<file path="config.mk">
export PLATFORM = asap7
export DESIGN_NAME = uart_tx_arbiter_flat
export DESIGN_NICKNAME = d
export VERILOG_FILES = /design/src/rtl/uart_tx_arbiter_if.sv /design/src/rtl/uart_tx_arbiter.sv /design/src/flat_wrapper.sv
export SDC_FILE = /design/constraint.sdc
export NUM_CORES = 1
export LEC_CHECK = 0
export ABC_AREA = 1
export BUFFER_PORTS_ARGS = -buffer_cell BUFx2_ASAP7_75t_R
export CORE_ASPECT_RATIO = 1.5
export CORE_MARGIN = 1
export CORE_UTILIZATION = 45
export CORNER = WC
export DETAILED_ROUTE_END_ITERATION = 7
export GPL_TIMING_DRIVEN = 0
export PLACE_DENSITY = 0.71
export SETUP_SLACK_MARGIN = 5.0
export SLEW_MARGIN = 20
export SYNTH_ARGS = -nofsm -noshare
export SYNTH_HDL_FRONTEND = slang
export SYNTH_SLANG_ARGS = --single-unit
</file>
<file path="constraint.sdc">
# times in ps, capacitances in fF
create_clock -name clk -period 661 [get_ports clk]
set_input_delay 33.05 -clock clk [delete_from_list [all_inputs] [get_ports clk]]
set_output_delay 33.05 -clock clk [all_outputs]
set_load 5 [all_outputs]
</file>
<file path="src/rtl/uart_tx_arbiter_if.sv">
// rtl/uart_tx_arbiter_if.sv - requester and uart_tx handshake bundle for uart_tx_arbiter
interface uart_tx_arbiter_if #(
  parameter int NUM_REQ = 4
);
  logic [NUM_REQ-1:0]    req;
  logic [32*NUM_REQ-1:0] req_data;
  logic [2*NUM_REQ-1:0]  req_len;
  logic [NUM_REQ-1:0]    gnt;
  logic [NUM_REQ-1:0]    done;
  logic                  busy;
  logic                  tx_enable;
  logic                  tx_load;
  logic [31:0]           tx_data;
  logic                  tx_comp;
  logic                  err;

  modport slave (
    input  req, req_data, req_len, tx_comp,
    output gnt, done, busy, tx_enable, tx_load, tx_data, err
  );

  modport master (
    output req, req_data, req_len, tx_comp,
    input  gnt, done, busy, tx_enable, tx_load, tx_data, err
  );
endinterface

</file>
<file path="src/rtl/uart_tx_arbiter.sv">
// rtl/uart_tx_arbiter.sv - round-robin sharing of one uart_tx among NUM_REQ word senders
// Optional per-byte watchdog: define UART_TX_ARB_TIMEOUT_EN.
module uart_tx_arbiter #(
  parameter int NUM_REQ  = 4,
  parameter int BAUD_DIV = 868,
  parameter int TIMEOUT  = 16
) (
  input  logic            clk,
  input  logic            reset,
  uart_tx_arbiter_if.slave bus
);
  localparam int CW = (BAUD_DIV > 1) ? $clog2(BAUD_DIV) : 1;
  localparam int GW = (NUM_REQ > 1) ? $clog2(NUM_REQ) : 1;

  if (NUM_REQ < 2 || NUM_REQ > 8 || BAUD_DIV < 2 || TIMEOUT < 1) begin : g_bad_param
    $error("uart_tx_arbiter: parameter out of range");
  end

  typedef enum logic [1:0] {IDLE, LOAD, WAIT, DONE} state_t;

  state_t             state;
  logic [CW-1:0]      baud_cnt;
  logic               tick;
  logic               comp_q;
  logic               comp_rise;
  logic [GW-1:0]      rr_ptr;
  logic [GW-1:0]      g_idx;
  logic [31:0]        shift_reg;
  logic [1:0]         bytes_left;
  logic [NUM_REQ-1:0] gnt_r;
  logic [NUM_REQ-1:0] done_r;
  logic               tx_load_r;
  logic [31:0]        tx_data_r;
  logic               pick_valid;
  logic [GW-1:0]      pick_idx;

  assign tick          = (baud_cnt == CW'(BAUD_DIV - 1));
  assign comp_rise     = bus.tx_comp & ~comp_q;
  assign bus.tx_enable = tick;
  assign bus.busy      = (state != IDLE);
  assign bus.gnt       = gnt_r;
  assign bus.done      = done_r;
  assign bus.tx_load   = tx_load_r;
  assign bus.tx_data   = tx_data_r;

  always_ff @(posedge clk or posedge reset) begin
    if (reset) begin
      baud_cnt <= '0;
      comp_q   <= 1'b0;
    end else begin
      baud_cnt <= tick ? '0 : baud_cnt + 1'b1;
      comp_q   <= bus.tx_comp;
    end
  end

  // First requester after the last winner, wrapping, so the last winner is lowest priority.
  always_comb begin
    pick_valid = 1'b0;
    pick_idx   = '0;
    for (int k = 1; k <= NUM_REQ; k++) begin
      if (!pick_valid && bus.req[(int'(rr_ptr) + k) % NUM_REQ]) begin
        pick_valid = 1'b1;
        pick_idx   = GW'((int'(rr_ptr) + k) % NUM_REQ);
      end
    end
  end

`ifdef UART_TX_ARB_TIMEOUT_EN
  localparam int TW = $clog2(TIMEOUT + 1);
  logic [TW-1:0] tick_cnt;
  logic          err_r;
  assign bus.err = err_r;
`else
  assign bus.err = 1'b0;
`endif

  always_ff @(posedge clk or posedge reset) begin
    if (reset) begin
      state      <= IDLE;
      gnt_r      <= '0;
      done_r     <= '0;
      tx_load_r  <= 1'b0;
      tx_data_r  <= '0;
      shift_reg  <= '0;
      bytes_left <= '0;
      rr_ptr     <= GW'(NUM_REQ - 1);
      g_idx      <= '0;
`ifdef UART_TX_ARB_TIMEOUT_EN
      tick_cnt   <= '0;
      err_r      <= 1'b0;
`endif
    end else begin
      done_r <= '0;
`ifdef UART_TX_ARB_TIMEOUT_EN
      err_r  <= 1'b0;
`endif
      case (state)
        IDLE: begin
          if (pick_valid) begin
            g_idx      <= pick_idx;
            gnt_r      <= NUM_REQ'(1) << pick_idx;
            shift_reg  <= bus.req_data[32*int'(pick_idx) +: 32];
            bytes_left <= bus.req_len[2*int'(pick_idx) +: 2];
            tx_load_r  <= 1'b1;
            tx_data_r  <= {24'b0, bus.req_data[32*int'(pick_idx) +: 8]};
            state      <= LOAD;
          end
        end
        LOAD: begin
          // uart_tx only samples load on a baud tick
          if (tick) begin
            tx_load_r <= 1'b0;
            state     <= WAIT;
`ifdef UART_TX_ARB_TIMEOUT_EN
            tick_cnt  <= '0;
`endif
          end
        end
        WAIT: begin
          if (comp_rise) begin
            if (bytes_left == 2'd0) begin
              done_r <= gnt_r;
              state  <= DONE;
            end else begin
              shift_reg  <= shift_reg >> 8;
              bytes_left <= bytes_left - 2'd1;
              tx_load_r  <= 1'b1;
              tx_data_r  <= {24'b0, shift_reg[15:8]};
              state      <= LOAD;
            end
          end
`ifdef UART_TX_ARB_TIMEOUT_EN
          else if (tick) begin
            if (tick_cnt == TW'(TIMEOUT - 1)) begin
              err_r  <= 1'b1;
              done_r <= gnt_r;
              state  <= DONE;
            end else begin
              tick_cnt <= tick_cnt + 1'b1;
            end
          end
`endif
        end
        DONE: begin
          gnt_r  <= '0;
          rr_ptr <= g_idx;
          state  <= IDLE;
        end
        default: state <= IDLE;
      endcase
    end
  end
endmodule

</file>
<file path="src/flat_wrapper.sv">
// flat-port wrapper written by rule: the top's interface ports become plain ports
module uart_tx_arbiter_flat 
#(
  parameter int NUM_REQ  = 4,
  parameter int BAUD_DIV = 868,
  parameter int TIMEOUT  = 16
)
  (clk, reset, bus_req, bus_req_data, bus_req_len, bus_tx_comp, bus_gnt, bus_done, bus_busy, bus_tx_enable, bus_tx_load, bus_tx_data, bus_err);
  uart_tx_arbiter_if #(.NUM_REQ(NUM_REQ)) bus_i ();
  input  logic clk;
  input  logic reset;
  input wire logic [$bits(bus_i.req)-1:0] bus_req;
  input wire logic [$bits(bus_i.req_data)-1:0] bus_req_data;
  input wire logic [$bits(bus_i.req_len)-1:0] bus_req_len;
  input wire logic [$bits(bus_i.tx_comp)-1:0] bus_tx_comp;
  output wire logic [$bits(bus_i.gnt)-1:0] bus_gnt;
  output wire logic [$bits(bus_i.done)-1:0] bus_done;
  output wire logic [$bits(bus_i.busy)-1:0] bus_busy;
  output wire logic [$bits(bus_i.tx_enable)-1:0] bus_tx_enable;
  output wire logic [$bits(bus_i.tx_load)-1:0] bus_tx_load;
  output wire logic [$bits(bus_i.tx_data)-1:0] bus_tx_data;
  output wire logic [$bits(bus_i.err)-1:0] bus_err;
  assign bus_i.req = bus_req;
  assign bus_i.req_data = bus_req_data;
  assign bus_i.req_len = bus_req_len;
  assign bus_i.tx_comp = bus_tx_comp;
  assign bus_gnt = bus_i.gnt;
  assign bus_done = bus_i.done;
  assign bus_busy = bus_i.busy;
  assign bus_tx_enable = bus_i.tx_enable;
  assign bus_tx_load = bus_i.tx_load;
  assign bus_tx_data = bus_i.tx_data;
  assign bus_err = bus_i.err;
  uart_tx_arbiter #(.NUM_REQ(NUM_REQ), .BAUD_DIV(BAUD_DIV), .TIMEOUT(TIMEOUT)) u_core (.clk(clk), .reset(reset), .bus(bus_i));
endmodule
</file>
==> flow_summary.yaml, run 1 <==
synth:
  ys_ff_latch: 60
  syn_area_sq_um: 83.5
  syn_inst: 636
  synth.area.top_cells: "DFFASRHQNx1 27%, OAI21x1 13%, AOI21x1 10%"
  synth_top_area_frac: 0.272
  avgSynthCellArea_sq_um: 0.131
  synth_top_area_cell: "DFFASRHQNx1"
  ys_warn_count: 1
  ys_seq_area_frac: 0.272
  yosysUniqueCellTypes: 33
final_layout:
  fin_util: 0.578
  largest_register_ffs: 32
  diodes: 0
  fin_nets: 1044
  area_growth_pct: 26.3
  layout-drive-gt1-share: 0.341
  fill_cells: 1027
die:
  coreArea_sq_um: 182
  die_h_um: 18.7
  pin_count: 187
  start_util: 0.458
  rows: 61
  dieArea_sq_um: 245
  die_w_um: 13.1
sta:
  period_needed_ps: 592
  maxSlewViolCount: 0
  holdWs_ps: 2.38
  fin_setup_tns_ps: 0
  setup_violations: 0
  post-route-worst-setup-slack_ps: 69.3
  tightest_slew_ps: 162
  maxSlewHeadroom: 0.494
  post-route-period-util: 0.895
  fmax_mhz: 1690
  rsz0062_at_grt: "no"
  finalHoldViolations: 0
  skew_ps: 5.59
job:
  cap_violations: 0
global_route:
  grt_pass1_wl_um: 3080
  grt_pass1_vias: 6350
  grt.overflow.total: 0
  grt_use_total: 0.0974
  grt_max_degree: 24
critical_path:
  cp.required_ps: 720
  path_max_fanout: 10
  end_kind: "flop"
  crit_start: "u_core.rr_ptr[1]$_DFFE_PP1P_"
  crit_path_start_kind: "flop"
  r2r-start: "u_core.rr_ptr[1]$_DFFE_PP1P_"
  path_class: "reg -> reg"
  worstPathArrival_ps: 651
clock_tree:
  numClockSinks: 60
  clockRootBuffer: "BUFx4"
  tritoncts: "done"
  cts_buffers: 9
  ctsHoldBuffers: 6
  ctsResizeCount: 0
  clockBufferDepth: 2
  clkTransAtPathRegs_ps: 31
  clock_latency_ps: 90
  postCtsSetupBuffers: 0
  htreeDepth: 3
detailed_routing:
  drc: 0
  ant_nets: 0
  drtIter0Drc: 111
  wl_m2_um: 642
  wl_m4_um: 164
  drtPass1Iterations: 2
  via_per_inst: 6.15
  via_count: 6323
  route.m3.wl_um: 991
  totalWireLength_um: 1940
  detail_route.wl_per_cell_um: 1.89
power:
  max-vdd-ir-drop_uv: 5870
  total_power_uw: 1050
  p_per_area_mw_per_mm2: 9990
  leakage_uw: 1.02
placed_design:
  io_buffers: 161
  dp_hpwl_um: 1630
  dp_slack_ps: 71.2
  gp_congestion: 0.542
status:
  status: "finished, final reports clean"
worst_hold_path:
  min-delay-start: "bus_req_data[32]"
  hold_class: "in -> reg"
-- logic make-up (layout without fill, tap and decap cells) --
kind of cell | after synthesis | in the layout | share of synthesized area
compound gates | 226 | 226 | 0.297
simple gates | 216 | 216 | 0.308
buf+inv | 126 | 313 | 0.111
flops | 60 | 60 | 0.272
xor+xnor | 6 | 6 | 0.0117
other cells | 2 | 85 | 0.00105
-- synth_stat cells, drive strengths merged --
cell / n
OAI21: 92
BUF: 82
NAND2: 78
AOI21: 73
DFFASRHQN: 60
AO21: 52
NAND3: 51
INV: 44
NOR2: 36
NOR3: 25
AND3: 11
AND2: 8
OA21: 5
XOR2: 5
AO32: 4
AND5: 2
OR3: 2
OR2: 1
OR4: 1
OR5: 1
TIEHI: 1
TIELO: 1
XNOR2: 1
-- cell usage in the layout (no fill, tap or decap), drive strengths merged, types with 5 or more instances in the layout --
master | netlist | routed
BUF | 82 | 266
OAI21 | 92 | 92
NAND2 | 78 | 78
AOI21 | 73 | 73
DFFASRHQN | 60 | 60
TIEHI | 1 | 60
AO21 | 52 | 52
NAND3 | 51 | 51
INV | 44 | 47
NOR2 | 36 | 36
NOR3 | 25 | 25
TIELO | 1 | 25
AND3 | 11 | 11
AND2 | 8 | 8
XOR2 | 5 | 5
OA21 | 5 | 5
-- metal layers --
layer | GRT usage | part of all wire | vias up
M1 | - | - | 2559
M2 | 0.192 | 0.33 | 3319
M3 | 0.206 | 0.51 | 344
M4 | 0.0288 | 0.085 | 101
M5 | 0.0491 | 0.072 | 0
M6 | 0 | 0 | 0
M7 | 0 | 0 | -
-- report_power, final --
part | total, uW | internal [uW] | switching, uW
clock network | 66.7 | 36.4 | 30.3
logic | 853 | 314 | 538
registers | 134 | 118 | 15.9
-- path summary, 6_finish.rpt --
| check | endpoint | slack [ps] | depth (start not counted) |
|---|---|---|---|
| setup / recovery | u_core.shift_reg[10]$_DFFE_PP0P_ | 69 | 11 |
| hold / removal | u_core.shift_reg[0]$_DFFE_PP0P_ | 2 | 5 |
| setup reg to reg | u_core.shift_reg[10]$_DFFE_PP0P_ | 69 | 11 |
| hold reg to reg | u_core.bus.tx_load$_DFFE_PP0P_ | 83 | 1 |
| max in group asynchronous | u_core.rr_ptr[1]$_DFFE_PP1P_ | 502 | 6 |
| min in group asynchronous | u_core.bus.done[1]$_DFF_PP0_ | 13 | 4 |
-- through the flow --
| stage | cell area (sq um) | cells |
|---|---|---|
| global placement | 102 | 1002 |
| floorplan | 87.1 | 719 |
| global route | 105 | 1028 |
| CTS | 105 | 1026 |
| detailed placement | 103 | 1004 |
| finish | 105 | 1028 |
-- layout make-up --
type / count / area (sq um) / area share
timing repair buffer: 171 / 12.9 / 0.122
sequential: 60 / 22.7 / 0.216
clock inverter: 3 / 0.219 / 0.00207
multi-input combinational: 448 / 51.4 / 0.488
tie: 85 / 3.72 / 0.0353
buffer: 82 / 7.23 / 0.0686
tap: 122 / 3.56 / 0.0337
clock buffer: 13 / 1.62 / 0.0153
inverter: 44 / 2.03 / 0.0192
-- critical path, stage by stage (launching register included) --
cell and delay (ps):
DFFASRHQNx1 139, INVx1 54, OAI21x1 31, AND2x2 49, NOR2x2 27, NAND2x2 22, NAND2x1 32, NOR2x2 46
BUFx3 66, AOI21x1 34, NOR3x1 33, OAI21x1 22
No activity file was read; power rests on OpenSTA's default activity.
==> run 2: changes to the inputs <==
- HOLD_SLACK_MARGIN: not set -> 12.0
==> flow_summary.yaml, run 2 (same netlist as run 1, synthesis figures left out) <==
die:
  coreArea_sq_um: 182
  die_h_um: 18.7
  rows: 61
  dieArea_sq_um: 245
  die_w_um: 13.1
  pin_count: 187
  start_util: 0.458
placed_design:
  io_buffers: 161
  place_area_sq_um: 103
  dp_hpwl_um: 1630
  gp_congestion: 0.542
  dp_slack_ps: 71.2
final_layout:
  layout-drive-gt1-share: 0.395
  multi_input_area_sq_um: 51.4
  mostFrequentLayoutCell: "BUFx2"
  area_growth_pct: 33.4
  final_cell_mix: "307 x BUFx2, 92 x OAI21x1, 73 x AOI21x1"
  largest_register_ffs: 32
  diodes: 0
  regArea_sq_um: 22.7
  postLayoutCellArea_sq_um: 111
  fill_cells: 1036
  fin_nets: 1125
sta:
  maxSlewViolCount: 0
  post-route-period-util: 0.937
  period_needed_ps: 620
  finalHoldViolations: 0
  post-route-worst-setup-slack_ps: 41.4
  tightest_slew_ps: 164
  fmax_mhz: 1610
  fin_setup_tns_ps: 0
  setup_violations: 0
  rsz0062_at_grt: "no"
  skew_ps: 6.02
  maxSlewHeadroom: 0.488
clock_tree:
  htreeDepth: 3
  clkTransAtPathRegs_ps: 31
  cts_buffers: 9
  numClockSinks: 60
  ctsResizeCount: 0
  clock_latency_ps: 91
  clockBufferDepth: 2
  clockRootBuffer: "BUFx4"
  tritoncts: "done"
critical_path:
  end_kind: "flop"
  crit_path_start_kind: "flop"
  path_class: "reg -> reg"
  cp.required_ps: 715
  ff2ff_setup_slack_ps: 41
  path_max_fanout: 10
  worstPathArrival_ps: 674
  r2r_cells: 16
  r2r-start: "u_core.rr_ptr[0]$_DFFE_PP1P_"
  r2r-end: "u_core.bytes_left[1]$_DFFE_PP0P_"
worst_hold_path:
  hold_class: "in -> reg"
  whs_path_depth: 4
  hold-path-endpoint: "u_core.comp_q$_DFF_PP0_"
  min-delay-start: "bus_tx_comp"
global_route:
  grt_pass1_vias: 6718
  grt-busiest-layer: "M3"
  grt_pass1_wl_um: 3190
  grt_use_total: 0.100
  grtUsagem4: 0.0255
  grt.overflow.total: 0
  use_m3: 0.218
  grt_max_degree: 24
  grt.m2_usage: 0.199
detailed_routing:
  detail_route.wl_per_cell_um: 1.80
  via_per_inst: 5.98
  ant_nets: 0
  totalWireLength_um: 1990
  drc: 0
  drtIter0Drc: 92
  via_count: 6632
  drtPass1Iterations: 4
job:
  cap_violations: 0
status:
  status: "finished, final reports clean"
[run 2: layer usage]
metal  share of wire  routed length [um]  up-vias
M1                 -                   -     2721
M6                 0                   0        0
M7                 0                   0        -
M3              0.52                1040      341
M5             0.065                 129        0
M4             0.075                 149      105
M2              0.34                 672     3465
[run 2: critical path: stages (launching register included)]
cell and delay [ps]:
DFFASRHQNx1 98, BUFx6f 42, BUFx12f 34, NOR2x2 20
OAI21x1 20, NAND2x1 34, OAI21x1 35, NAND2x2 43
INVx3 28, NOR2x2 30, BUFx3 57, NAND2x1 22
AOI21x1 19, BUFx2 33, NOR2x1 13, BUFx2 32
OAI21x1 16
[run 2: worst max-delay path by stage]
stage,from,endpoint,slack (ps),cells after the start
detailed placement,u_core.rr_ptr[1]$_DFFE_PP1P_,u_core.shift_reg[17]$_DFFE_PP0P_,71,11
CTS,u_core.rr_ptr[1]$_DFFE_PP1P_,u_core.bytes_left[1]$_DFFE_PP0P_,32,14
finish,u_core.rr_ptr[0]$_DFFE_PP1P_,u_core.bytes_left[1]$_DFFE_PP0P_,41,16
global placement,u_core.rr_ptr[1]$_DFFE_PP1P_,u_core.shift_reg[17]$_DFFE_PP0P_,77,11
floorplan,u_core.rr_ptr[0]$_DFFE_PP1P_,u_core.shift_reg[31]$_DFFE_PP0P_,130,13
global route,u_core.rr_ptr[0]$_DFFE_PP1P_,u_core.bytes_left[1]$_DFFE_PP0P_,12,16
[run 2: area by class of cell]
class	count	share of cell area
multi-input cells	448	0.462
tie cells	85	0.0334
flip-flops and latches	60	0.204
clock inverters	3	0.00196
well taps	122	0.0319
inverters	44	0.0182
clock buffers	13	0.0145
repair buffers	252	0.169
plain buffers	82	0.0649
[run 2: what timing repair did]
item                                    in CTS  in global routing
endpoints found under the hold margin       58                  3
endpoints found under the setup margin       0                  2
setup buffers                                0                  3
hold buffers                                83                  3
[run 2: per-stage QoR]
stage / std cells / util / hold slack [ps]
floorplan: 719 / - / 14.2
global placement: 1002 / 0.562 / 41.9
detailed placement: 1004 / 0.565 / 42.1
CTS: 1103 / 0.608 / 12.8
global route: 1109 / 0.611 / 16.6
finish: 1109 / 0.611 / 22.1
Power of run 2 is not shown: default switching activity piles up to over one toggle a cycle in this logic, so the estimate is an artifact.
==> run 3: changes to the inputs <==
- CTS_CLUSTER_DIAMETER: not set -> 50
- REMOVE_ABC_BUFFERS: not set -> 1
==> flow_summary.yaml, run 3 (same netlist as run 1, synthesis figures left out) <==
final_layout:
  largest_register_ffs: 32
  layout-drive-gt1-share: 0.419
  diodes: 0
  mostFrequentLayoutCell: "BUFx2"
  fill_cells: 910
  multi_input_area_sq_um: 52.2
  area_growth_pct: 40.8
  final_cell_mix: "312 x BUFx2, 92 x OAI21x1, 73 x AOI21x1"
  fin_util: 0.645
  regArea_sq_um: 22.7
  instances_no_fill: 1141
  fin_nets: 1157
power:
  p_per_area_mw_per_mm2: 10300
  max-vdd-ir-drop_uv: 6920
  leakage_uw: 1.19
detailed_routing:
  totalWireLength_um: 2060
  via_count: 7019
  ant_nets: 0
  drtIter0Drc: 114
  drtPass1Iterations: 4
  detail_route.wl_per_cell_um: 1.81
  drc: 0
  via_per_inst: 6.15
critical_path:
  ff2ff_setup_slack_ps: 23
  timing.critical_path.buf_inv: 5
  critPathSlowestCell: "DFFASRHQNx1"
  max_stage_delay_ps: 104
  worstPathArrival_ps: 695
  path_class: "reg -> reg"
  crit_path_start_kind: "flop"
  end_kind: "flop"
  cpLargestDelayFamily: "simple AND/OR/NAND/NOR gates"
  cp_cell_sequence: "BUFx6f -> BUFx3 -> NAND2x1 -> OAI21x1 -> NOR2x2 -> NOR2x1 -> NAND2x2 -> BUFx16f -> CKINVDCx16 -> BUFx16f -> NOR2x2 -> NAND2x1 -> AOI21x1 -> NOR2x1 -> OAI21x1"
  cp.required_ps: 718
  path_max_fanout: 25
worst_hold_path:
  hold_class: "in -> reg"
sta:
  period_needed_ps: 638
  finalHoldViolations: 0
  fmax_mhz: 1570
  setup_violations: 0
  maxSlewViolCount: 0
  fin_setup_tns_ps: 0
  tightest_slew_ps: 173
  rsz0062_at_grt: "no"
  maxSlewHeadroom: 0.459
  post-route-period-util: 0.966
  skew_ps: 6.88
  holdWs_ps: 16.6
die:
  die_h_um: 18.7
  pin_count: 187
  coreArea_sq_um: 182
  die_w_um: 13.1
  dieArea_sq_um: 245
  start_util: 0.458
  rows: 61
job:
  cap_violations: 0
clock_tree:
  htreeDepth: 3
  numClockSinks: 60
  clockRootBuffer: "BUFx4"
  clkTransAtPathRegs_ps: 35
  cts_buffers: 9
  clockBufferDepth: 2
  clock_latency_ps: 93
  tritoncts: "done"
global_route:
  grt_max_degree: 30
  grt_pass1_wl_um: 3350
  grt_pass1_vias: 7149
  grt_use_total: 0.103
  grt.overflow.total: 0
placed_design:
  gp_congestion: 0.528
  dp_hpwl_um: 1480
  io_buffers: 161
  dp_cells: 965
status:
  status: "finished, final reports clean"
==> run 3: metrics by stage <==
| step | setup WS, ps | instance area [sq um] | total power (uW) |
|---|---|---|---|
| CTS | 5.38 | 115 | 1150 |
| finish | 22.7 | 118 | 1210 |
| global route | 2.92 | 118 | 1270 |
| global placement | -712 | 95.2 | 967 |
| floorplan | -507 | 79.9 | 845 |
| detailed placement | -155 | 102 | 1020 |
==> run 3: final timing paths <==
| check | startpoint | to | cells past startpoint |
|---|---|---|---|
| min in group asynchronous | reset | u_core.shift_reg[7]$_DFFE_PP0P_ | 5 |
| min reg2reg | u_core.baud_cnt[0]$_DFF_PP0_ | u_core.baud_cnt[0]$_DFF_PP0_ | 0 |
| max reg2reg | u_core.rr_ptr[0]$_DFFE_PP1P_ | u_core.shift_reg[24]$_DFFE_PP0P_ | 15 |
| max in group asynchronous | reset | u_core.rr_ptr[0]$_DFFE_PP1P_ | 6 |
| min | bus_req_data[11] | u_core.shift_reg[11]$_DFFE_PP0P_ | 5 |
| max | u_core.rr_ptr[0]$_DFFE_PP1P_ | u_core.shift_reg[24]$_DFFE_PP0P_ | 15 |
==> run 3: repair_timing <==
item | CTS | global route
setup buffers | 12 | 21
endpoints found under the hold margin | 70 | 0
pin swaps | 6 | 11
setup endpoints to repair | 39 | 30
resized for setup | 20 | 22
hold buffers | 128 | 0
gates cloned | 4 | 2
==> run 3: power breakdown <==
part / internal [uW] / switching [uW]
clock network: 24.6 / 37.1
logic: 442 / 572
registers: 118 / 17.6
==> run 3: worst register-to-register path: cells and delay by family, from the launching register on <==
kind	cells	stage delay [ps]
DFF	1	104
and+or+nand+nor	7	235
AOI/OAI and AO/OA	3	77
buffers and inverters	5	188
==> run 3: layout make-up <==
type,instances,area share
inverters,44,0.0208
repair buffers,361,0.261
clock inverters,7,0.00955
flip-flops and latches,60,0.194
well taps,122,0.0303
tie cells,85,0.0316
repair inverters,1,0.000993
clock buffers,9,0.00782
multi-input cells,452,0.445
==> run 3: routing by layer <==
layer | vias to the layer above | GRT usage | wire length (um)
M7 | - | 0 | 0
M6 | 0 | 0 | 0
M5 | 0 | 0.0416 | 120
M4 | 103 | 0.0282 | 160
M3 | 395 | 0.230 | 1110
M2 | 3732 | 0.200 | 669
M1 | 2789 | - | -
